### src/rtl/sevenseg_scan_driver.sv
`default_nettype none
// ============================================================================
// Module      : sevenseg_scan_driver
// Description : Captures a 16-bit value once per scan frame and multiplexes it
//               as four hex digits onto a common-anode 7-segment display.
// Revision    : 1.0 - initial release
// ============================================================================
module sevenseg_scan_driver #(
    parameter int REFRESH_DIV    = 50000,
    parameter int GHOST_GUARD    = 4,
    parameter bit SEG_ACTIVE_LOW = 1'b1,
    parameter bit AN_ACTIVE_LOW  = 1'b1,
    parameter bit LZ_BLANK       = 1'b1
) (
    input  logic        CLK,
    input  logic        RST,
    input  logic [15:0] test_value,
    input  logic        Hold,
    input  logic        Blank,
    output logic [6:0]  Seg,
    output logic [3:0]  An,
    output logic [15:0] ValueQ,
    output logic        Changed
);

    localparam int CNT_W = (REFRESH_DIV > 1) ? $clog2(REFRESH_DIV) : 1;
    localparam logic [CNT_W-1:0] c_CNT_MAX = CNT_W'(REFRESH_DIV - 1);
    localparam logic [CNT_W-1:0] c_GUARD   = CNT_W'(GHOST_GUARD);
    localparam logic [CNT_W-1:0] c_CNT_ONE = CNT_W'(1);

    logic [CNT_W-1:0] r_cnt;
    logic [1:0]       r_dig;
    logic             w_tick;
    logic             w_frameEnd;
    logic [3:0]       w_nibble;
    logic             w_lzBlank;
    logic             w_anOn;
    logic [3:0]       w_anHigh;
    logic [6:0]       w_segHigh;
    logic [3:0]       w_anDrive;
    logic [6:0]       w_segDrive;
    logic [3:0]       w_anOff;
    logic [6:0]       w_segOff;

    function automatic logic [6:0] hexDecode(input logic [3:0] nib);
        logic [6:0] seg;
        case (nib)
            4'h0: seg = 7'h3F;
            4'h1: seg = 7'h06;
            4'h2: seg = 7'h5B;
            4'h3: seg = 7'h4F;
            4'h4: seg = 7'h66;
            4'h5: seg = 7'h6D;
            4'h6: seg = 7'h7D;
            4'h7: seg = 7'h07;
            4'h8: seg = 7'h7F;
            4'h9: seg = 7'h6F;
            4'hA: seg = 7'h77;
            4'hB: seg = 7'h7C;
            4'hC: seg = 7'h39;
            4'hD: seg = 7'h5E;
            4'hE: seg = 7'h79;
            default: seg = 7'h71;
        endcase
        return seg;
    endfunction

    assign w_tick     = (r_cnt == c_CNT_MAX);
    assign w_frameEnd = w_tick && (r_dig == 2'd3);

    always_ff @(posedge CLK) begin
        if (RST) begin
            r_cnt <= '0;
            r_dig <= 2'd0;
        end else begin
            r_cnt <= w_tick ? '0 : r_cnt + c_CNT_ONE;
            if (w_tick) begin
                r_dig <= r_dig + 2'd1;
            end
        end
    end

    // Capture only at frame boundaries so a frame never shows mixed values.
    always_ff @(posedge CLK) begin
        if (RST) begin
            ValueQ  <= 16'h0000;
            Changed <= 1'b0;
        end else begin
            Changed <= 1'b0;
            if (w_frameEnd && !Hold) begin
                ValueQ  <= test_value;
                Changed <= (test_value != ValueQ);
            end
        end
    end

    assign w_nibble = ValueQ[{r_dig, 2'b00} +: 4];

    always_comb begin
        w_lzBlank = 1'b0;
        if (LZ_BLANK) begin
            case (r_dig)
                2'd3:    w_lzBlank = (ValueQ[15:12] == 4'h0);
                2'd2:    w_lzBlank = (ValueQ[15:8] == 8'h00);
                2'd1:    w_lzBlank = (ValueQ[15:4] == 12'h000);
                default: w_lzBlank = 1'b0;
            endcase
        end
    end

    // Anodes stay off during the guard window to hide the previous digit's ghost.
    assign w_anOn    = !w_lzBlank && (r_cnt >= c_GUARD) && !Blank;
    assign w_anHigh  = w_anOn ? (4'b0001 << r_dig) : 4'b0000;
    assign w_segHigh = w_lzBlank ? 7'h00 : hexDecode(w_nibble);

    generate
        if (AN_ACTIVE_LOW) begin : g_anActiveLow
            assign w_anDrive = ~w_anHigh;
            assign w_anOff   = 4'hF;
        end else begin : g_anActiveHigh
            assign w_anDrive = w_anHigh;
            assign w_anOff   = 4'h0;
        end

        if (SEG_ACTIVE_LOW) begin : g_segActiveLow
            assign w_segDrive = ~w_segHigh;
            assign w_segOff   = 7'h7F;
        end else begin : g_segActiveHigh
            assign w_segDrive = w_segHigh;
            assign w_segOff   = 7'h00;
        end
    endgenerate

    always_ff @(posedge CLK) begin
        if (RST) begin
            An  <= w_anOff;
            Seg <= w_segOff;
        end else begin
            An  <= w_anDrive;
            Seg <= w_segDrive;
        end
    end

endmodule
`default_nettype wire

### config.mk
export PLATFORM = ihp-sg13g2
export DESIGN_NAME = sevenseg_scan_driver
export DESIGN_NICKNAME = d
export VERILOG_FILES = /design/src/rtl/sevenseg_scan_driver.sv
export SDC_FILE = /design/constraint.sdc
export NUM_CORES = 1
export LEC_CHECK = 0
export BUFFER_PORTS_ARGS = -buffer_cell sg13g2_buf_4
export CAP_MARGIN = 20
export CORE_MARGIN = 20
export CORE_UTILIZATION = 45
export DETAILED_ROUTE_END_ITERATION = 6
export GPL_TIMING_DRIVEN = 1
export PLACE_DENSITY = 0.69
export SLEW_MARGIN = 20
export SYNTH_ARGS = -nofsm -noshare
export SYNTH_HDL_FRONTEND = slang
export SYNTH_SLANG_ARGS = --single-unit
### constraint.sdc
create_clock -name CLK -period 1.5 [get_ports CLK]
set_clock_uncertainty 0.05 [all_clocks]
set_input_delay 0.225 -clock CLK [delete_from_list [all_inputs] [get_ports CLK]]
set_output_delay 0.225 -clock CLK [all_outputs]
set_load 0.02 [all_outputs]
**Word-level counts from Yosys, hierarchy flattened**

Memory sizes are Yosys's and may differ from the RTL's.
Index checks and enable logic that the tools add are counted.

- Logic and storage cells: 35
- Input bits: 20
- Memory bits (writable): 0
- Bits in read-only memories: 112
- Bits in latches: 0
- Memories kept: 1
- Bits in registers: 46
- Output and inout bits: 28

- Shift operators: 2
- Add/subtract/negate cells: 2
- Bitwise logic cells: 3
- Magnitude comparators: 1
- Multiplexer cells: 3
- Div/mod/pow operators: 0
- Reductions and logical operators: 12
- $mul: 0
- Equal/unequal tests: 5

Memories:

| memory | depth | width | rd ports | clocked after Yosys merged registers in | wr ports | line | text |
|---|---|---|---|---|---|---|---|
| (no name shown) | 16 | 7 | 1 | 0 | 0 | 47 | `case (nib)` |

Operator list:

| kind | count |
|---|---|
| adder 16 x 1 -> 16 bit, second input constant | 1 |
| == test 16 bit, second input constant | 1 |
| greater-or-equal comparator 16 x 3 -> 1 bit, second input constant | 1 |
| != test 16 bit | 1 |
| indexed part select 16 x 5 -> 4 bit | 1 |
| logical NOT 12 bit | 1 |
| logical NOT 8 bit | 1 |
| two-way mux 7 bit | 1 |
| inverter 7 bit | 1 |
| == test 2 bit, second input constant | 2 |
| logical AND 1 bit | 4 |
| logical NOT 4 bit | 1 |
| two-way mux 4 bit | 1 |
| inverter 4 bit | 1 |
| OR reduction 2 bit | 2 |
| left shift 1 x 2 -> 4 bit, first input constant | 1 |
| logical NOT 1 bit | 3 |
| case mux 1 bit (3 select lines) | 1 |
| adder 2 x 1 -> 2 bit, second input constant | 1 |
| == test 2 x 1 -> 1 bit, second input constant | 1 |
| inverter 1 bit | 1 |

**Depth between registers and ports, before layout**

- Word-level depth: 7
- Gate-level depth with buffers: 7
- Gate-level depth less buffers: 5

**Worst setup path before layout**

OpenSTA, ideal clock, no wires.

- Path type: register -> register
- Start point: register r_cnt[10]
- End point: register ValueQ[5]
- Cell stages (with the launch flop): 7
- Period minus slack after synthesis: 1.188 ns
- Required time: 1.325 ns
- Path buffers: 1
- Setup time: 0.125 ns
- Setup slack: 0.312 ns
- Arrival: 1.013 ns
- Path through: dfrbpq_1 > nor4_2 > nand2_2 > nor4_2 > buf_8 > nand2_2 > a21oi_2

- Longest elaborated chain between the ends: 3

Ends and longest elaborated chain:

| what | line | text |
|---|---|---|
| start, declared | 31 | `logic [CNT_W-1:0] r_cnt;` |
| start signal, assigned | 76 | `r_cnt <= w_tick ? '0 : r_cnt + c_CNT_ONE;` |
| == test 16 bit | 68 | `assign w_tick = (r_cnt == c_CNT_MAX);` |
| logical AND 1 bit | 69 | `assign w_frameEnd = w_tick && (r_dig == 2'd3);` |
| logical AND 1 bit | 90 | `if (w_frameEnd && !Hold) begin` |
| end signal, assigned | 91 | `ValueQ <= test_value;` |
| end, declared | 22 | `output logic [15:0] ValueQ,` |

No other way between the ends.
A chain may end at the register's enable or synchronous reset.

**Worst setup path after layout**

- Start point: register r_dig[0]
- End point: register ValueQ[0]

- Longest elaborated chain between the ends: 3

Ends and longest elaborated chain:

| what | line | text |
|---|---|---|
| start, declared | 32 | `logic [1:0] r_dig;` |
| start signal, assigned | 78 | `r_dig <= r_dig + 2'd1;` |
| == test 2 bit | 69 |  |
| logical AND 1 bit | 69 |  |
| logical AND 1 bit | 90 |  |

No other way between the ends.

==> results.ini <==
[worst_setup_path]
maximum_fanout_along_the_worst_path = 8
crit_type = reg2reg
worst_ep_required_time_ps = 1540
timing.critical_path.from_type = register
worst-endpoint-arrival_ps = 1370
critical_path.n_buffers_inverters = 3
critical_path.reg2reg.startpoint = r_dig[0]
crit_path_max_cell_delay_ps = 230
critPathTopFamily = buffers and inverters
cp.depth = 7
crit_path_cell_trace = buf_2 > nand3b_1 > nor4_2 > buf_8 > buf_2 > nand2_1 > a21oi_1
crit_path_frequent_cell = sg13g2_buf_2
r2r_cells = 7
reg2reg_to = ValueQ[0]
critical_path.endpoint_type = register
cpMaxStageDelayCell = sg13g2_dfrbpq_1
r2r_setup_slack_ps = 170

[synthesis]
yosys.cell_types.count = 31
synthesis.area_per_instance_um2 = 17.9
synth.yosys.warnings = 1
synth_top_area_share_pct = 50.3
ys.flop_type = sg13g2_dfrbpq_1
ys_seq_elements = 46
synthTopCellsByArea = sg13g2_dfrbpq_1 50%, sg13g2_xnor2_1 8.1%, sg13g2_nand2_1 5.2%
mappedNetlistArea_mm2 = 0.00448
synth_largest_area_cell = sg13g2_dfrbpq_1
post_synth_most_frequent_cells = 46 x sg13g2_dfrbpq_1, 32 x sg13g2_nand2_1, 26 x sg13g2_nor2_1
most_frequent_cell_after_synthesis = sg13g2_dfrbpq_1
synth_cells = 250
seq_area_frac_synth_pct = 50.3

[die]
io_pins = 48
die_w_um = 140
fp.coreArea_mm2 = 0.00939
n_tap_cell = 0
dieArea_mm2 = 0.0195
initial_utilization_pct = 47.7
core.rowCount = 25
chipHeight_um = 140

[final_layout]
num_antenna_cells = 0
final_layout_size_suffix_gt1_share_pct = 23.7
final_cell_area_mm2 = 0.00568
fillCellCount = 512
syn_to_final_growth_pct = 26.9
layout.cells.non_filler = 363
finish.net_count = 383
fin_util_pct = 60.5

[clock_network]
cts_num_sinks = 46
cts_made_buffers = 9
cts_tree = built
cts_root_buf = sg13g2_buf_4
max-clock-path-buffers = 2
clkLatencyLatePin_ps = 230
h-tree-depth = 3
cts.repair.resized = 0
clkSlewWorstSetupHoldPaths_ps = 50

[min_path]
hold_path.startpoint = RST
worstHoldEndpoint = r_dig[1]
holdPathStages = 2
min-delay-path-class = in2reg

[flow_run]
drv.max_cap_violation_count = 0

[detailed_routing]
sum_of_routed_wire_length_over_all_layers_um = 7980
drtAntennaViolNets = 0
routed_via_density = 5.35
wire_per_inst_um = 22.0
drt-initial-drc-count = 99
num_vias = 1941
route.detailed.drc = 0
drtPass1Iterations = 4

[status]
status = finished, final reports clean

[global_route]
largest_net_degree_at_the_start_of_global_routing = 9
grt_first_pass_wirelength_um = 13000
antenna_found_initial = 0
number_of_global_route_vias_before_repair = 2075
global_route.usage.total_pct = 5.97
grt.overflow.total = 0

[timing]
setup_viol = 0
final.setup.tns_ps = 0
timing.fmax_mhz = 752
pins_over_their_fanout_limit = 0
timing_worst_slew_pin_value_ps = 230
layout_worst_path_cycle_share_pct = 88.6
finalHoldViolations = 0
hold-worst-slack_ps = 100
timing.final.max_slew_violations = 0
slew-limit-headroom_pct = 90.8
final.min_clock_period_ps = 1330
grt_setup_unrepaired = false

[pwr]
internal-power_uw = 1920
combinational_group_share_of_total_power_pct = 4.5
power.switching_fraction_pct = 14.4
power.sequential.fraction_pct = 73.7
ir_worst_vdd_mv = 4.47
switching_component_of_the_power_uw = 323
power_density_over_cell_area_mw_per_mm2 = 395
pwr-share-clk_pct = 21.8
p_leak_uw = 0.258

[place]
placed_cells = 349
port_buffers = 47
dp_hpwl_um = 6430
placement.cell_area_mm2 = 0.00551
place.gp.congestion = 0.542

through the flow:
step                      worst slack, ps  total power [uW]
after detailed placement              124              1770
after floorplan                       312              1720
after CTS                             113              2260
after global routing                 74.1              2310
final                                 171              2240
after global placement                129              1770
timing repair:
item	CTS	global route
setup buffers	0	3
endpoints found under the hold margin	0	0
setup endpoints to repair	0	26
hold buffers	0	0
worst register-to-register path, stage delays in order (launching register included):
cell             delay, ps
sg13g2_dfrbpq_1        230
sg13g2_buf_2           180
sg13g2_nand3b_1        160
sg13g2_nor4_2          150
sg13g2_buf_8           130
sg13g2_buf_2           140
sg13g2_nand2_1          80
sg13g2_a21oi_1          80
logic make-up after synthesis:
logic type	synth area share [%]
compound gates	6.65
xor+xnor	10.7
flops	50.3
mux	3.81
other cells	0.162
buf+inv	3.36
simple gates	25.0
cell type report:
cell class / instances / area (um2) / area share (%)
Timing Repair Buffer: 68 / 858 / 15.1
Tie cell: 46 / 334 / 5.88
Inverter: 5 / 27.2 / 0.479
Multi-Input combinational cell: 187 / 2060 / 36.4
Clock inverter: 2 / 10.9 / 0.192
Clock buffer: 9 / 131 / 2.30
Sequential cell: 46 / 2250 / 39.7
sequential cells by signal (all words and copies together) (netlist names):
register and count:
ValueQ 16, r_cnt 16, Seg 7, An 4, r_dig 2, Changed 1
metal layers:
layer   global-route usage [%]  up-vias  part of all wire, %  routed length, um
Metal5                       0        -                    0                  0
Metal4                       0        0                  1.3                105
Metal3                    10.0       28                   47               3780
Metal2                    14.3      847                   51               4090
Metal1                       -     1066                    -                  -
worst max path at each step:
stage / start / end / slack [ps]
6_report: r_dig[0] / ValueQ[0] / 170
5_1_grt: r_dig[0] / ValueQ[15] / 70
4_1_cts: r_cnt[0] / Changed / 110
3_5_place_dp: r_cnt[2] / ValueQ[0] / 120
3_3_place_gp: r_cnt[2] / Changed / 130
2_1_floorplan: r_cnt[10] / ValueQ[5] / 310
layout by cell type, fill, tap and decap left out, types with 9 or more instances in the layout:
| cell type | instances |
|---|---|
| sg13g2_nand3_1 | 10 |
| sg13g2_buf_1 | 16 |
| sg13g2_tiehi | 46 |
| sg13g2_a21oi_2 | 10 |
| sg13g2_nand2_2 | 12 |
| sg13g2_nand4_1 | 9 |
| sg13g2_nor2_1 | 26 |
| sg13g2_xnor2_1 | 25 |
| sg13g2_buf_4 | 56 |
| sg13g2_dfrbpq_1 | 46 |
| sg13g2_nand2_1 | 32 |
power by group through the flow:
stage,clock [uW],combinational (uW),sequential (uW)
global placement,0,99.2,1670
global route,545,113,1650
CTS,508,101,1650
detailed placement,0,101,1670
floorplan,0,42.1,1680
finish,489,101,1650
Power figures use the tool's default switching activity.
